**config.mk**
```make
export PLATFORM = asap7
export DESIGN_NAME = rng_byte_source
export DESIGN_NICKNAME = d
export VERILOG_FILES = /design/src/rtl/rng_pkg.sv /design/src/rtl/rng_lfsr32_step.sv /design/src/rtl/rng_byte_source.sv
export SDC_FILE = /design/constraint.sdc
export NUM_CORES = 1
export LEC_CHECK = 0
export BUFFER_PORTS_ARGS = -buffer_cell BUFx2_ASAP7_75t_R
export CORE_MARGIN = 1
export CORE_UTILIZATION = 40
export CORNER = WC
export DETAILED_ROUTE_END_ITERATION = 10
export PLACE_DENSITY = 0.6
export SETUP_SLACK_MARGIN = 30.0
export SLEW_MARGIN = 20
export SYNTH_ARGS = -nofsm -noshare
export SYNTH_HDL_FRONTEND = slang
export SYNTH_SLANG_ARGS = --single-unit
```
**constraint.sdc**
```tcl
# times in ps, capacitances in fF
create_clock -name clk_clk -period 830 [get_ports clk_clk]
set_input_delay 166 -clock clk_clk [delete_from_list [all_inputs] [get_ports clk_clk]]
set_output_delay 166 -clock clk_clk [all_outputs]
set_load 2 [all_outputs]
```
**src/rtl/rng_pkg.sv**
```systemverilog
// Shared types and constants for the random-byte source.
// Optional ring-oscillator entropy mixing is enabled with RNG_ENTROPY_EN.
package rng_pkg;

    typedef enum logic {
        IDLE  = 1'b0,
        SHIFT = 1'b1
    } rng_state_t;

    localparam int CTRL_SEED_LD = 0;
    localparam int CTRL_REQ     = 1;
    localparam int CTRL_CONT    = 2;

    localparam int BYTE_BITS = 8;

    localparam logic [31:0] RNG_POLY_DEFAULT = 32'h8020_0003;
    localparam logic [31:0] RNG_SEED_DEFAULT = 32'h0000_0001;

    // An all-zero LFSR would lock up, so a zero seed falls back to the default.
    function automatic logic [31:0] seed_or_default(input logic [31:0] seed,
                                                    input logic [31:0] dflt);
        return (seed == 32'h0) ? dflt : seed;
    endfunction

endpackage

```
**src/rtl/rng_lfsr32_step.sv**
```systemverilog
// One step of a 32-bit Galois LFSR: output bit is lfsr[0], state shifts right
// and is XORed with the polynomial mask when the output bit is set.
module rng_lfsr32_step
    import rng_pkg::*;
#(
    parameter logic [31:0] POLY_MASK = RNG_POLY_DEFAULT
) (
    input  logic [31:0] lfsr_cur,
    output logic [31:0] lfsr_nxt,
    output logic        out_bit
);

    assign out_bit = lfsr_cur[0];

    genvar gi;
    generate
        for (gi = 0; gi < 32; gi++) begin : g_bit
            if (gi == 31) begin : g_top
                assign lfsr_nxt[gi] = POLY_MASK[gi] & out_bit;
            end else begin : g_mid
                assign lfsr_nxt[gi] = lfsr_cur[gi+1] ^ (POLY_MASK[gi] & out_bit);
            end
        end
    endgenerate

endmodule

```
**src/rtl/rng_byte_source.sv**
```systemverilog
// Random-byte generator for the processor's random input PIO: a 32-bit Galois
// LFSR serialised into bytes on request. RNG_ENTROPY_EN mixes in entropy_i.
module rng_byte_source
    import rng_pkg::*;
#(
    parameter logic [31:0] SEED_DEFAULT = RNG_SEED_DEFAULT,
    parameter logic [31:0] POLY_MASK    = RNG_POLY_DEFAULT
) (
    input  logic        clk_clk,
    input  logic        reset_reset_n,
    input  logic [31:0] seed_i,
    input  logic [7:0]  ctrl_i,
    input  logic        entropy_i,
    output logic [7:0]  random_o,
    output logic        busy_o,
    output logic        ready_o
);

    rng_state_t  state_reg, state_next;
    logic [2:0]  cnt_reg, cnt_next;
    logic [7:0]  shreg_reg, shreg_next;
    logic [31:0] lfsr_reg, lfsr_next;
    logic [7:0]  random_reg, random_next;
    logic        ready_reg, ready_next;
    logic        pending_reg, pending_next;
    logic [1:0]  ctrl_q_reg;

    logic        seed_edge;
    logic        req_edge;
    logic        cont_mode;
    logic [31:0] step_lfsr;
    logic        step_bit;
    logic        ent_bit;
    logic [31:0] shift_lfsr;

    assign seed_edge = ctrl_i[CTRL_SEED_LD] & ~ctrl_q_reg[CTRL_SEED_LD];
    assign req_edge  = ctrl_i[CTRL_REQ] & ~ctrl_q_reg[CTRL_REQ];
    assign cont_mode = ctrl_i[CTRL_CONT];

    rng_lfsr32_step #(
        .POLY_MASK (POLY_MASK)
    ) u_step (
        .lfsr_cur (lfsr_reg),
        .lfsr_nxt (step_lfsr),
        .out_bit  (step_bit)
    );

`ifdef RNG_ENTROPY_EN
    logic [1:0] ent_sync_reg;

    always_ff @(posedge clk_clk or negedge reset_reset_n) begin
        if (!reset_reset_n) begin
            ent_sync_reg <= 2'b00;
        end else begin
            ent_sync_reg <= {ent_sync_reg[0], entropy_i};
        end
    end

    assign ent_bit = ent_sync_reg[1];

    logic unused_ok;
    assign unused_ok = ^ctrl_i[7:3];
`else
    // Deterministic build: entropy input is deliberately left dangling.
    assign ent_bit = 1'b0;

    logic unused_ok;
    assign unused_ok = ^{entropy_i, ctrl_i[7:3]};
`endif

    assign shift_lfsr = step_lfsr ^ {ent_bit, 31'h0};

    always_ff @(posedge clk_clk or negedge reset_reset_n) begin
        if (!reset_reset_n) begin
            state_reg   <= IDLE;
            cnt_reg     <= 3'd0;
            shreg_reg   <= 8'h00;
            lfsr_reg    <= SEED_DEFAULT;
            random_reg  <= 8'h00;
            ready_reg   <= 1'b0;
            pending_reg <= 1'b0;
            ctrl_q_reg  <= 2'b00;
        end else begin
            state_reg   <= state_next;
            cnt_reg     <= cnt_next;
            shreg_reg   <= shreg_next;
            lfsr_reg    <= lfsr_next;
            random_reg  <= random_next;
            ready_reg   <= ready_next;
            pending_reg <= pending_next;
            ctrl_q_reg  <= ctrl_i[1:0];
        end
    end

    always_comb begin
        state_next   = state_reg;
        cnt_next     = cnt_reg;
        shreg_next   = shreg_reg;
        lfsr_next    = lfsr_reg;
        random_next  = random_reg;
        ready_next   = ready_reg;
        pending_next = pending_reg;

        if (seed_edge) begin
            // Load beats everything; a simultaneous request is remembered.
            lfsr_next    = seed_or_default(seed_i, SEED_DEFAULT);
            cnt_next     = 3'd0;
            shreg_next   = 8'h00;
            state_next   = IDLE;
            ready_next   = 1'b0;
            pending_next = req_edge;
        end else begin
            case (state_reg)
                IDLE: begin
                    if (req_edge || cont_mode || pending_reg) begin
                        state_next   = SHIFT;
                        cnt_next     = 3'd0;
                        pending_next = 1'b0;
                    end
                end
                SHIFT: begin
                    lfsr_next  = shift_lfsr;
                    shreg_next = {shreg_reg[6:0], step_bit};
                    cnt_next   = cnt_reg + 3'd1;
                    if (cnt_reg == 3'(BYTE_BITS - 1)) begin
                        random_next = {shreg_reg[6:0], step_bit};
                        ready_next  = 1'b1;
                        state_next  = IDLE;
                        cnt_next    = 3'd0;
                    end
                end
                default: begin
                    state_next = IDLE;
                end
            endcase
        end
    end

    assign random_o = random_reg;
    assign ready_o  = ready_reg;
    assign busy_o   = (state_reg == SHIFT);

endmodule

```
**asap7_excerpts/config.mk**
```make
# Some lines of asap7/config.mk
# A value set with ?= is a default, which the design's own settings replace.
export DONT_USE_CELLS          = *x1p*_ASAP7* *xp*_ASAP7*
export DONT_USE_CELLS          += SDF* ICG*
export IO_PLACER_H             ?= M4
export IO_PLACER_V             ?= M5
export PLACE_DENSITY ?= 0.60
export MIN_ROUTING_LAYER       ?= M2
export MIN_CLK_ROUTING_LAYER   ?= M4
export MAX_ROUTING_LAYER       ?= M7
```
**asap7_excerpts/tech.lef**
```lef
# Some lines of asap7/lef/asap7_tech_1x_201209.lef
LAYER M2
  TYPE ROUTING ;
  DIRECTION HORIZONTAL ;
  WIDTH 0.018 ;
  PITCH 0.045 0.036 ;
END M2
LAYER M3
  TYPE ROUTING ;
  DIRECTION VERTICAL ;
  PITCH 0.036 ;
  WIDTH 0.018 ;
END M3
LAYER M4
  TYPE ROUTING ;
  DIRECTION HORIZONTAL ;
  PITCH 0.048 ;
  WIDTH 0.024 ;
END M4
LAYER M5
  TYPE ROUTING ;
  DIRECTION VERTICAL ;
  PITCH 0.048 ;
  WIDTH 0.024 ;
END M5
LAYER M6
  TYPE ROUTING ;
  DIRECTION HORIZONTAL ;
  PITCH 0.064 ;
  WIDTH 0.032 ;
END M6
LAYER M7
  TYPE ROUTING ;
  DIRECTION VERTICAL ;
  PITCH 0.064 ;
  WIDTH 0.032 ;
  TYPE ROUTING ;
  DIRECTION VERTICAL ;
END M7
# Some lines of asap7/lef/asap7sc7p5t_28_R_1x_220121a.lef
SITE asap7sc7p5t
  CLASS CORE ;
  SIZE 0.054 BY 0.270 ;
END asap7sc7p5t
```
**asap7_excerpts/setRC.tcl**
```tcl
# Some lines of asap7/setRC.tcl
# kohm/um and fF/um, for estimates until the routed wires are extracted.
set_layer_rc -layer M2 -resistance 4.62311E-02 -capacitance 1.84542E-01
set_layer_rc -layer M3 -resistance 3.63251E-02 -capacitance 1.53955E-01
set_layer_rc -layer M4 -resistance 2.03083E-02 -capacitance 1.89434E-01
set_layer_rc -layer M5 -resistance 1.93005E-02 -capacitance 1.71593E-01
set_layer_rc -layer M6 -resistance 1.18619E-02 -capacitance 1.76146E-01
set_layer_rc -layer M7 -resistance 1.25311E-02 -capacitance 1.47030E-01
set_wire_rc -signal -resistance 3.23151E-02 -capacitance 1.73323E-01
set_wire_rc -clock -resistance 5.13971E-02 -capacitance 1.44549E-01
```
**asap7_excerpts/cells.lib**
```liberty
/* An excerpt, not the whole library; the values are those that the flow read. It holds, for a
   selection of cell families, the type with the most total area after synthesis (run 1). Some cells
   of the worst setup path after synthesis (run 1) are included. Some of that path's arcs have their
   delay table, in full. All files have the units and conditions of the first. Everything else is
   left out. */
/* asap7/lib/NLDM/asap7sc7p5t_OA_RVT_SS_nldm_211120.lib.gz */
library (asap7sc7p5t_OA_RVT_SS_nldm_211120) {
  delay_model : table_lookup;
  capacitive_load_unit (1,ff);
  leakage_power_unit : "1pW";
  time_unit : "1ps";
  voltage_unit : "1V";
  nom_temperature : 100;
  nom_voltage : 0.63;
  operating_conditions (PVT_0P63V_100C) {
    process : 1;
    temperature : 100;
    voltage : 0.63;
  }
  lu_table_template (delay_template_7x7_x1) {
    variable_1 : input_net_transition;
    variable_2 : total_output_net_capacitance;
  }
  cell (OA211x2_ASAP7_75t_R) {
    area : 0.11664;
    leakage_power () {
      value : 2244.72;
    }
    pin (Y) {
      direction : output;
      function : "(A1 * B * C) + (A2 * B * C)";
      timing () {
        related_pin : "A2";
        timing_sense : positive_unate;
        timing_type : combinational;
        cell_fall (delay_template_7x7_x1) {
          index_1 ("5, 10, 20, 40, 80, 160, 320");
          index_2 ("1.44, 2.88, 5.76, 11.52, 23.04, 46.08, 92.16");
          values ( \
            "48.666, 54.7872, 64.5092, 80.645, 109.886, 166.202, 278.06", \
            "50.0065, 56.1222, 65.7965, 82.0525, 111.264, 167.607, 279.45", \
            "52.4528, 58.554, 68.2722, 84.5117, 113.744, 170.089, 281.951", \
            "58.2497, 64.3504, 74.0541, 90.2688, 119.549, 175.933, 287.756", \
            "70.5449, 76.6304, 86.3603, 102.518, 131.786, 188.052, 299.871", \
            "88.66, 95.2225, 105.325, 122.179, 151.641, 207.836, 319.654", \
            "113.472, 120.685, 131.54, 148.657, 179.026, 235.326, 346.927" \
          );
        }
      }
    }
    pin (A1) {
      direction : input;
      capacitance : 0.452518;
      rise_capacitance : 0.450054;
      fall_capacitance : 0.452518;
    }
    pin (A2) {
      direction : input;
      capacitance : 0.481403;
      rise_capacitance : 0.481403;
      fall_capacitance : 0.480953;
    }
    pin (B) {
      direction : input;
      capacitance : 0.364942;
      rise_capacitance : 0.364942;
      fall_capacitance : 0.359935;
    }
    pin (C) {
      direction : input;
      capacitance : 0.375156;
      rise_capacitance : 0.375156;
      fall_capacitance : 0.368269;
    }
  }
  cell (OAI21x1_ASAP7_75t_R) {
    area : 0.11664;
    pin (Y) {
      direction : output;
      function : "(!A1 * !A2) + (!B)";
      timing () {
        related_pin : "A2";
        timing_sense : negative_unate;
        timing_type : combinational;
        cell_rise (delay_template_7x7_x1) {
          index_1 ("5, 10, 20, 40, 80, 160, 320");
          index_2 ("0.72, 1.44, 2.88, 5.76, 11.52, 23.04, 46.08");
          values ( \
            "15.0176, 19.6374, 28.8024, 47.0691, 83.5024, 156.346, 302.021", \
            "16.3733, 20.9956, 30.1969, 48.4706, 84.9119, 157.78, 303.42", \
            "18.913, 23.5581, 32.7193, 51.0865, 87.5827, 160.341, 305.983", \
            "23.016, 28.2691, 37.8724, 56.1437, 92.663, 165.4, 311.097", \
            "28.5238, 35.1494, 46.5346, 66.335, 102.907, 175.657, 321.127", \
            "35.9965, 44.2445, 58.6975, 82.664, 122.738, 195.824, 341.827", \
            "45.8572, 56.72, 75.1071, 105.351, 154.094, 237.068, 381.341" \
          );
        }
      }
    }
    pin (A1) {
      direction : input;
      capacitance : 1.02824;
      rise_capacitance : 1.02824;
      fall_capacitance : 1.01848;
    }
    pin (A2) {
      direction : input;
      capacitance : 0.874367;
      rise_capacitance : 0.874367;
      fall_capacitance : 0.872499;
    }
    pin (B) {
      direction : input;
      capacitance : 1.16756;
      rise_capacitance : 1.16664;
      fall_capacitance : 1.16756;
    }
  }
}
/* asap7/lib/NLDM/asap7sc7p5t_SEQ_RVT_SS_nldm_220123.lib */
library (asap7sc7p5t_SEQ_RVT_SS_nldm_220123) {
  cell (DFFASRHQNx1_ASAP7_75t_R) {
    area : 0.37908;
    leakage_power () {
      value : 4004.39;
    }
    pin (QN) {
      direction : output;
      function : "IQN";
    }
    pin (CLK) {
      direction : input;
      capacitance : 0.433982;
      rise_capacitance : 0.433982;
      fall_capacitance : 0.433396;
    }
    pin (D) {
      direction : input;
      capacitance : 0.527811;
      rise_capacitance : 0.527811;
      fall_capacitance : 0.521693;
    }
    pin (RESETN) {
      direction : input;
      capacitance : 0.704025;
      rise_capacitance : 0.704025;
      fall_capacitance : 0.701066;
    }
    pin (SETN) {
      direction : input;
      capacitance : 1.02641;
      rise_capacitance : 1.02641;
      fall_capacitance : 1.0259;
    }
    ff (IQN,IQNN) {
      clear : "!SETN";
      clocked_on : "CLK";
      next_state : "!D";
      preset : "!RESETN";
    }
  }
}
/* asap7/lib/NLDM/asap7sc7p5t_SIMPLE_RVT_SS_nldm_211120.lib.gz */
library (asap7sc7p5t_SIMPLE_RVT_SS_nldm_211120) {
  lu_table_template (delay_template_7x7_x1) {
    variable_1 : input_net_transition;
    variable_2 : total_output_net_capacitance;
  }
  cell (NAND2x1_ASAP7_75t_R) {
    area : 0.08748;
    leakage_power () {
      value : 1019.9;
    }
    pin (Y) {
      direction : output;
      function : "(!A) + (!B)";
    }
    pin (A) {
      direction : input;
      capacitance : 0.924899;
      rise_capacitance : 0.924899;
      fall_capacitance : 0.89242;
    }
    pin (B) {
      direction : input;
      capacitance : 0.924444;
      rise_capacitance : 0.924352;
      fall_capacitance : 0.924444;
    }
  }
  cell (OR4x1_ASAP7_75t_R) {
    area : 0.10206;
    pin (Y) {
      direction : output;
      function : "(A) + (B) + (C) + (D)";
      timing () {
        related_pin : "D";
        timing_sense : positive_unate;
        timing_type : combinational;
        cell_fall (delay_template_7x7_x1) {
          index_1 ("5, 10, 20, 40, 80, 160, 320");
          index_2 ("0.72, 1.44, 2.88, 5.76, 11.52, 23.04, 46.08");
          values ( \
            "56.8821, 63.1783, 73.3117, 90.016, 119.582, 175.923, 287.422", \
            "57.9101, 64.2198, 74.318, 91.0416, 120.609, 176.954, 288.462", \
            "59.705, 66.0229, 76.118, 92.8381, 122.403, 178.752, 290.258", \
            "62.8918, 69.2171, 79.3043, 96.0238, 125.631, 181.93, 293.455", \
            "68.3739, 74.7798, 84.9038, 101.72, 131.353, 187.615, 299.114", \
            "75.2236, 81.9544, 92.5313, 109.861, 140.027, 196.596, 308.073", \
            "85.4376, 92.6479, 103.887, 121.816, 152.666, 209.758, 321.758" \
          );
        }
      }
    }
    pin (A) {
      direction : input;
      capacitance : 0.553988;
      rise_capacitance : 0.553988;
      fall_capacitance : 0.55117;
    }
    pin (B) {
      direction : input;
      capacitance : 0.50988;
      rise_capacitance : 0.503481;
      fall_capacitance : 0.50988;
    }
    pin (C) {
      direction : input;
      capacitance : 0.505853;
      rise_capacitance : 0.497947;
      fall_capacitance : 0.505853;
    }
    pin (D) {
      direction : input;
      capacitance : 0.524946;
      rise_capacitance : 0.515291;
      fall_capacitance : 0.524946;
    }
  }
}
```
Cells and area after synthesis (run 1), for the excerpt's cell types:

Instances and area
* DFFASRHQNx1: count 55, area 20.849 µm²
* OA211x2: count 40, area 4.666 µm²
* NAND2x1: count 43, area 3.762 µm²
* OR4x1: count 6, area 0.612 µm²
* OAI21x1: count 3, area 0.350 µm²
* other types (16): count 129, area 9.973 µm²
* all cells: count 276, area 40.212 µm²

Worst setup path after synthesis (run 1), arc by arc:

Ideal clock, no wire load.

* path kind: input to register
* arrival at the input port: 166.0 ps

Arc by arc
* OR4x1: arc D->Y, transitions fall->fall, input slew 0.0 ps, load 0.47 fF, arc delay 53.7 ps, output arrival 219.7 ps
* OR5x1: arc E->Y, transitions fall->fall, input slew 19.7 ps, load 0.55 fF, arc delay 72.0 ps, output arrival 291.7 ps
* OR3x1: arc A->Y, transitions fall->fall, input slew 24.2 ps, load 0.48 fF, arc delay 42.6 ps, output arrival 334.2 ps
* OA211x2: arc A2->Y, transitions fall->fall, input slew 16.5 ps, load 0.87 fF, arc delay 49.2 ps, output arrival 383.4 ps
* OAI21x1: arc A2->Y, transitions fall->rise, input slew 21.6 ps, load 0.53 fF, arc delay 18.0 ps, output arrival 401.4 ps

* arrival time: 401.4 ps
* data required time: 793.6 ps
* setup slack: 392.2 ps

==> results of run 1 <==
worst register-to-register path, stage by stage, from the launching register on:
cell	delay, ps
DFFASRHQNx1	108
BUFx3	112
AO21x1	88
NOR2x1	87
NAND2x1	36
OA21x2	37
synthesized netlist by cell type, drive strengths merged:
cell       count  area [um^2]
DFFASRHQN     55         20.8
NAND2         43         3.76
OA211         40         4.67
AO21          34         2.97
INV           33         1.46
BUF           27         1.98
OA21          10         1.02
OR3            9        0.787
OR4            6        0.612
AND2           3        0.262
AND3           3        0.262
OAI21          3        0.350
NOR2           2        0.175
OR5            2        0.233
XOR2           2        0.321
AO32           1        0.117
AOI211         1        0.175
TIEHI          1       0.0437
XNOR2          1        0.160
layer usage:
metal	wire (um)	share of wire, %	vias up	GRT usage, %
M3	350	49	137	12.5
M1	-	-	1041	-
M4	60	8.4	28	2.06
M2	272	38	1501	13.6
M6	0	0	0	0
M5	32	4.5	0	2.30
M7	0	0	-	0
layout make-up:
| type | instances | area share [%] |
|---|---|---|
| Sequential cell | 55 | 44.2 |
| Inverter | 33 | 3.09 |
| Clock buffer | 7 | 1.58 |
| Clock inverter | 1 | 0.155 |
| Multi-Input combinational cell | 160 | 33.7 |
| Tie cell | 55 | 5.10 |
| Timing Repair Buffer | 50 | 7.79 |
| Tap cell | 72 | 4.45 |
worst paths after layout:
path	end	slack [ps]	cells past startpoint
min	ctrl_q_reg[1]	70	1
max in group asynchronous	lfsr_reg[11]	577	2
min in group asynchronous	random_o[7]	88	1
max	busy_o	331	2
max reg2reg	random_o[0]	335	5
min reg2reg	pending_reg	100	2
logic make-up after synthesis:
group	count (synthesis)	share of synthesized area, %
xor gates and xnor gates	3	1.20
buffers and inverters	60	8.56
AOI/OAI and AO/OA	89	23.1
DFF	55	51.8
and+or+nand+nor	68	15.2
other	1	0.109
where the power goes:
group / switching [mW] / total [mW] / internal (mW)
logic: 0.0279 / 0.0643 / 0.0362
clock network: 0.0187 / 0.0312 / 0.0125
registers: 0.0104 / 0.0876 / 0.0770
total: 0.0571 / 0.183 / 0.126
per-stage QoR:
step | hold slack, ps | util (%)
6_report | 69.7 | 48.6
5_1_grt | 61.4 | 48.6
4_1_cts | 67.4 | 48.6
3_5_place_dp | 103 | 47.7
3_3_place_gp | 102 | 47.7
2_1_floorplan | 102 | -
==> flow_summary.toml, run 1 <==
[die]
std_cell_rows = 36
start_util_pct = 41.4
die_w_um = 12.0
io_pins = 53
fp.dieH_um = 12.0
core_um2 = 97.1
die_area_um2 = 145

[flow_run]
max_cap_violations = 0

[grt]
grt_pass1_wl_um = 1210
grt_max_degree = 49
overflow = 0
grt_use_total_pct = 6.22
grt_pass1_vias = 2621

[critical_path]
crit_family = "buffers and inverters"
cp.required_ps = 664
r2r-start = "busy_o"
cp-start-kind = "register"
end_kind = "primary output"
crit_start = "busy_o"
worstSetupPathType = "reg2out"
slowest_delay_ps = 115
worst-path-buf-inv = 2
critical_path.max_fanout = 20
cp.arrival_ps = 333
crit_path_cell_trace = "INVx2, BUFx2"
critPathSlowestCell = "DFFASRHQNx1"

[clock_tree]
numCtsBuffers = 5
postCtsSetupBuffers = 0
cts_tree = "built"
cts_buffer_depth = 2
cts_root_buf = "BUFx2"
postCtsHoldBufs = 0
cts_resized = 0
clkTransAtPathRegs_ps = 74
clk_latency_ps = 88
cts.sinks = 55
htree_levels = 2

[cells_and_area]
stdcell_count = 433
diodes = 0
multiInputGateArea_um2 = 15.9
regArea_um2 = 20.8
drive_above_1_share_pct = 31.9
layout.nets = 403
final_cell_mix = "55 x DFFASRHQNx1, 55 x TIEHIx1, 53 x BUFx2"
finalInstanceArea_um2 = 47.2
largest_register_ffs = 32
fillers = 573
area_growth_pct = 17.3

[sta]
max_clock_freq_mhz = 2010
fin_ws_ps = 331
slew_viol_final = 0
period_share_pct = 60.1
rsz0062_at_grt = "no"
worst_pin_slew_ps = 206
hold_violations = 0
setup_viol = 0
slew_headroom_pct = 35.6
finalSetupTns_ps = 0
skew_ps = 10.3
min_period_ps = 499

[status]
outcome = "complete, no violations"

[drt]
ant_nets = 0
viasPerCell = 6.25
vias = 2707
wl_per_cell_um = 1.65
wirelength_um = 715
drtIter0Drc = 98
drc = 0
drtPass1Iterations = 3

[power_and_ir_drop]
irDropWorstVdd_mv = 1.22
leakagePower_nw = 369
power.density_mw_per_mm2 = 3880
p_total_uw = 183

[min_path]
hold_class = "in2reg"
hold_path_startpoint = "ctrl_i[1]"

[yosys]
avgSynthCellArea_um2 = 0.146
synth_cell_types = 21
syn_inst = 276
seq_area_frac_synth_pct = 51.8
yosys_warnings = 1
syn_area_um2 = 40.2
ys_ff_latch = 55

[place]
dpl.hpwl_um = 508
placed_cells = 425
numPortBuffers = 46
gp_congestion = 0.502
dpl_cell_area_um2 = 46.4
dp_slack_ps = 342
No activity file was read; power rests on OpenSTA's default activity.
==> run 2, diff against run 1 <==
--- a/config.mk
+++ b/config.mk
@@ -5,6 +5,7 @@
 export SDC_FILE = /design/constraint.sdc
 export NUM_CORES = 1
 export LEC_CHECK = 0
+export ABC_AREA = 1
 export BUFFER_PORTS_ARGS = -buffer_cell BUFx2_ASAP7_75t_R
 export CORE_MARGIN = 1
 export CORE_UTILIZATION = 40
==> constraint.sdc (replaced) <==
# times in ps, capacitances in fF
create_clock -name clk_clk -period 463 [get_ports clk_clk]
set_input_delay 92.6 -clock clk_clk [delete_from_list [all_inputs] [get_ports clk_clk]]
set_output_delay 92.6 -clock clk_clk [all_outputs]
set_load 2 [all_outputs]
==> flow_summary.toml, run 2 <==
[die]
die_w_um = 11.9
start_util_pct = 40.9
io_pins = 53
fp.dieH_um = 11.9
die_area_um2 = 142
core_um2 = 96.1
std_cell_rows = 36

[drt]
wirelength_um = 670
drtIter0Drc = 46
ant_nets = 0
wl_per_cell_um = 1.52
drc = 0
viasPerCell = 5.76
vias = 2536
drtPass1Iterations = 3

[power_and_ir_drop]
irDropWorstVdd_mv = 2.47
internal_power_uw = 261
power_frac_seq_pct = 47.6
pwr-share-clk_pct = 12.6
switching_share_pct = 33.7
share_comb_of_total_power_pct = 39.8
leakagePower_nw = 378
power.density_mw_per_mm2 = 8320
p_switching_uw = 133

[yosys]
synth_area_leaders = "DFFASRHQNx1 53%, AO22x1 12%, AO21x1 8.7%"
synthTopCellsByCount = "55 x DFFASRHQNx1, 52 x INVx1, 39 x AO21x1"
synth_top_area_cell = "DFFASRHQNx1"
synthFlopType = "DFFASRHQNx1"
yosysMostFrequentCell = "DFFASRHQNx1"
syn_area_um2 = 39.3
avgSynthCellArea_um2 = 0.148
synth_cell_types = 28
yosys_warnings = 1
seq_area_frac_synth_pct = 53.0
yosysTopAreaCellShare_pct = 53.0
ys_ff_latch = 55
syn_inst = 266
async_flop_share_pct = 100

[clock_tree]
cts.sinks = 55
cts_tree = "built"
cts_root_buf = "BUFx2"
htree_levels = 2
clk_latency_ps = 92
cts_buffer_depth = 2
postCtsSetupBuffers = 0
numCtsBuffers = 5
cts_resized = 0
clkTransAtPathRegs_ps = 86

[critical_path]
cp.required_ps = 533
slowest_delay_ps = 133
r2r-start = "ctrl_q_reg[0]"
worst-path-buf-inv = 1
worstSetupPathType = "reg2reg"
crit_start = "ctrl_q_reg[0]"
reg2reg_slack_ps = 62
cp.arrival_ps = 471
crit_path_cell_trace = "NAND2x2, AND2x4, INVx4, NOR2x2, AO21x2"
critical_path.max_fanout = 30
cp-start-kind = "register"
critPathSlowestCell = "DFFASRHQNx1"
reg2reg_depth = 5
reg2reg_to = "random_o[5]"
crit_family = "simple AND/OR/NAND/NOR gates"
end_kind = "register"

[place]
dpl.hpwl_um = 494
gp_congestion = 0.522
dpl_cell_area_um2 = 46.6
numPortBuffers = 46

[sta]
max_clock_freq_mhz = 2490
hold_violations = 0
finalSetupTns_ps = 0
skew_ps = 12.6
slew_viol_final = 0
period_share_pct = 86.7
slew_headroom_pct = 53.8
min_period_ps = 401
setup_viol = 0
worst_pin_slew_ps = 148
rsz0062_at_grt = "no"

[cells_and_area]
largest_register_ffs = 32
finalInstanceArea_um2 = 47.4
layout.nets = 410
diodes = 0
drive_above_1_share_pct = 21.2
area_growth_pct = 20.5
final_cell_mix = "55 x DFFASRHQNx1, 55 x TIEHIx1, 52 x INVx1, 52 x BUFx2, 39 x AO21x1"

[grt]
grt_pass1_wl_um = 1110
grt_max_degree = 32
grt_use_total_pct = 6.12
overflow = 0
grt_pass1_vias = 2451

[flow_run]
max_cap_violations = 0

[min_path]
hold_class = "in2async"

[status]
outcome = "complete, no violations"
run 2: changes by cell type after synthesis, sizes merged, moves of 7 or more:
cell,previous run,this run
AO22,0,35
OA21,10,1
OA211,40,0
OR3,9,2
NAND2,43,12
NOR2,2,31
BUF,27,13
INV,33,54
run 2: kinds of logic after synthesis:
kind of cell              synth area share (%)
and+or+nand+nor                           12.7
other                                    0.111
xor gates and xnor gates                  1.22
buffers and inverters                     9.05
AOI/OAI and AO/OA                         23.9
DFF                                       53.0
run 2: power by group through the flow:
stage / Combinational [mW] / Clock, mW / Sequential, mW
CTS: 0.158 / 0.0508 / 0.188
finish: 0.157 / 0.0497 / 0.188
global route: 0.168 / 0.0537 / 0.191
detailed placement: 0.157 / 0 / 0.191
floorplan: 0.130 / 0 / 0.189
global placement: 0.156 / 0 / 0.191
run 2: how the worst max path moves through the flow:
stage | end | slack (ps) | cells past startpoint
6_report | random_o[5] | 62 | 5
3_5_place_dp | random_o[5] | 61 | 6
3_3_place_gp | random_o[5] | 62 | 6
5_1_grt | random_o[5] | 43 | 5
2_1_floorplan | random_o[5] | 117 | 7
4_1_cts | random_o[5] | 55 | 5
run 2: area by class of cell:
type | count | area (um^2)
Fill cell | 538 | 48.7
Clock inverter | 3 | 0.292
Multi-Input combinational cell | 143 | 14.9
Timing Repair Buffer | 53 | 4.10
Tie cell | 55 | 2.41
Sequential cell | 55 | 20.8
Clock buffer | 5 | 0.365
Inverter | 54 | 2.42
Tap cell | 72 | 2.10
run 2: per-stage QoR:
stage	instances	worst slack, ps	power (mW)	util [%]	hold slack (ps)
floorplan	320	117	0.319	-	49.8
global placement	430	62.1	0.347	48.5	86.2
detailed placement	430	61.0	0.348	48.5	86.9
CTS	440	55.1	0.397	49.3	4.09
global route	440	42.8	0.412	49.3	0.552
finish	440	61.5	0.394	49.3	0.692
run 2: what timing repair did:
| action | in CTS | in global routing |
|---|---|---|
| endpoints found under the setup margin | 0 | 0 |
| hold endpoints to repair | 2 | 0 |
| hold buffers | 2 | 0 |
run 2: layer usage:
| metal | routed length, um | share of wire, % | up-vias | GRT usage (%) |
|---|---|---|---|---|
| M6 | 0 | 0 | 0 | 0 |
| M3 | 312 | 47 | 105 | 11.9 |
| M4 | 55 | 8.2 | 27 | 2.31 |
| M2 | 280 | 42 | 1394 | 14.2 |
| M5 | 21 | 3.1 | 0 | 1.59 |
| M1 | - | - | 1010 | - |
| M7 | 0 | 0 | - | 0 |
==> run 3, diff against run 2 <==
==> constraint.sdc (replaced) <==
# times in ps, capacitances in fF
create_clock -name clk_clk -period 460 [get_ports clk_clk]
set_input_delay 92 -clock clk_clk [delete_from_list [all_inputs] [get_ports clk_clk]]
set_output_delay 92 -clock clk_clk [all_outputs]
set_load 2 [all_outputs]
==> flow_summary.toml, run 3 (same netlist as run 2, synthesis figures left out) <==
[grt]
use_m3_pct = 12.3
grt_pass1_wl_um = 1100
overflow = 0
grt_pass1_vias = 2578
grt_max_degree = 32
use_m2_pct = 13.1
top_usage_layer = "M2"
grt_use_total_pct = 6.06
use_m4_pct = 2.57

[sta]
slew_headroom_pct = 53.6
hold_violations = 0
period_share_pct = 87.9
finalSetupTns_ps = 0
skew_ps = 11.2
slew_viol_final = 0
fin_ws_ps = 55.6
setup_viol = 0
worst_pin_slew_ps = 148
max_clock_freq_mhz = 2470
rsz0062_at_grt = "no"
min_period_ps = 404
whs_ps = 2.56

[clock_tree]
cts.sinks = 55
cts_resized = 0
postCtsSetupBuffers = 0
htree_levels = 2
clk_latency_ps = 90
cts_tree = "built"
clkTransAtPathRegs_ps = 81
cts_buffer_depth = 2
numCtsBuffers = 5
cts_root_buf = "BUFx2"

[drt]
ant_nets = 0
drtIter0Drc = 38
viasPerCell = 5.79
vias = 2547
drtPass1Iterations = 2
drc = 0
wl_per_cell_um = 1.50
wirelength_um = 659

[die]
std_cell_rows = 36
die_w_um = 11.9
io_pins = 53
start_util_pct = 40.9
fp.dieH_um = 11.9
die_area_um2 = 142
core_um2 = 96.1

[critical_path]
reg2reg_slack_ps = 56
cp.required_ps = 527
reg2reg_depth = 5
reg2reg_to = "random_o[5]"
cp-start-kind = "register"
cp.arrival_ps = 471
end_kind = "register"
r2r-start = "ctrl_q_reg[0]"
worstSetupPathType = "reg2reg"
critical_path.max_fanout = 30

[cells_and_area]
layout.nets = 410
final_cell_mix = "55 x DFFASRHQNx1, 55 x TIEHIx1, 52 x INVx1, 52 x BUFx2, 39 x AO21x1"
stdcell_count = 440
largest_register_ffs = 32
diodes = 0
drive_above_1_share_pct = 21.2
area_growth_pct = 20.7

[power_and_ir_drop]
leakagePower_nw = 379
irDropWorstVdd_mv = 2.72
power.density_mw_per_mm2 = 8420
p_total_uw = 400

[status]
outcome = "complete, no violations"

[flow_run]
max_cap_violations = 0

[place]
numPortBuffers = 46
dpl.hpwl_um = 482
placed_cells = 430
gp_congestion = 0.523
dp_slack_ps = 60.7

[min_path]
hold_class = "in2async"
-- run 3: cell count changes in the layout (fill, tap and decap cells not counted), sizes merged --
cell / delta
INV: -1
BUF: +1
-- run 3: critical path: stages, from the launching register on --
cell,delay (ps)
DFFASRHQNx1,132
NAND2x2,47
AND2x4,66
INVx4,22
NOR2x2,58
AO21x2,53
-- run 3: worst max-delay path by stage --
stage                        from          end  slack (ps)  cells past startpoint
global placement        ctrl_i[0]  random_o[5]          62                      6
finish              ctrl_q_reg[0]  random_o[5]          56                      5
detailed placement      ctrl_i[0]  random_o[5]          61                      6
floorplan           ctrl_q_reg[0]  random_o[5]         114                      7
CTS                 ctrl_q_reg[0]  random_o[5]          52                      5
global route        ctrl_q_reg[0]  random_o[5]          36                      5
-- run 3: where the power goes --
group | leakage [nW] | total [mW] | internal [mW] | switching (mW)
registers | 128 | 0.189 | 0.168 | 0.0211
logic | 240 | 0.158 | 0.0825 | 0.0751
clock network | 11.2 | 0.0531 | 0.0169 | 0.0361
-- run 3: stage by stage --
step,cell area [um^2],util (%)
final,47.5,49.4
after global routing,47.5,49.4
after CTS,47.5,49.4
after detailed placement,46.6,48.5
after global placement,46.6,48.5
after floorplan,41.7,-
-- run 3: timing repair --
item                       in CTS  in global routing
hold endpoints to repair        2                  0
hold buffers                    2                  0
setup endpoints to repair       0                  0
-- run 3: layout make-up --
type | count | area (um^2)
repair buffers | 53 | 4.10
multi-input cells | 143 | 14.9
fillers | 526 | 48.6
tie cells | 55 | 2.41
inverters | 54 | 2.42
clock inverters | 2 | 0.190
flip-flops and latches | 55 | 20.8
well taps | 72 | 2.10
clock buffers | 6 | 0.539
-- run 3: per-layer routing --
| metal | part of all wire (%) | routed length (um) | up-vias |
|---|---|---|---|
| M4 | 9.7 | 64 | 26 |
| M7 | 0 | 0 | - |
| M5 | 3.2 | 21 | 0 |
| M1 | - | - | 1010 |
| M3 | 47 | 312 | 113 |
| M2 | 39 | 259 | 1398 |
| M6 | 0 | 0 | 0 |
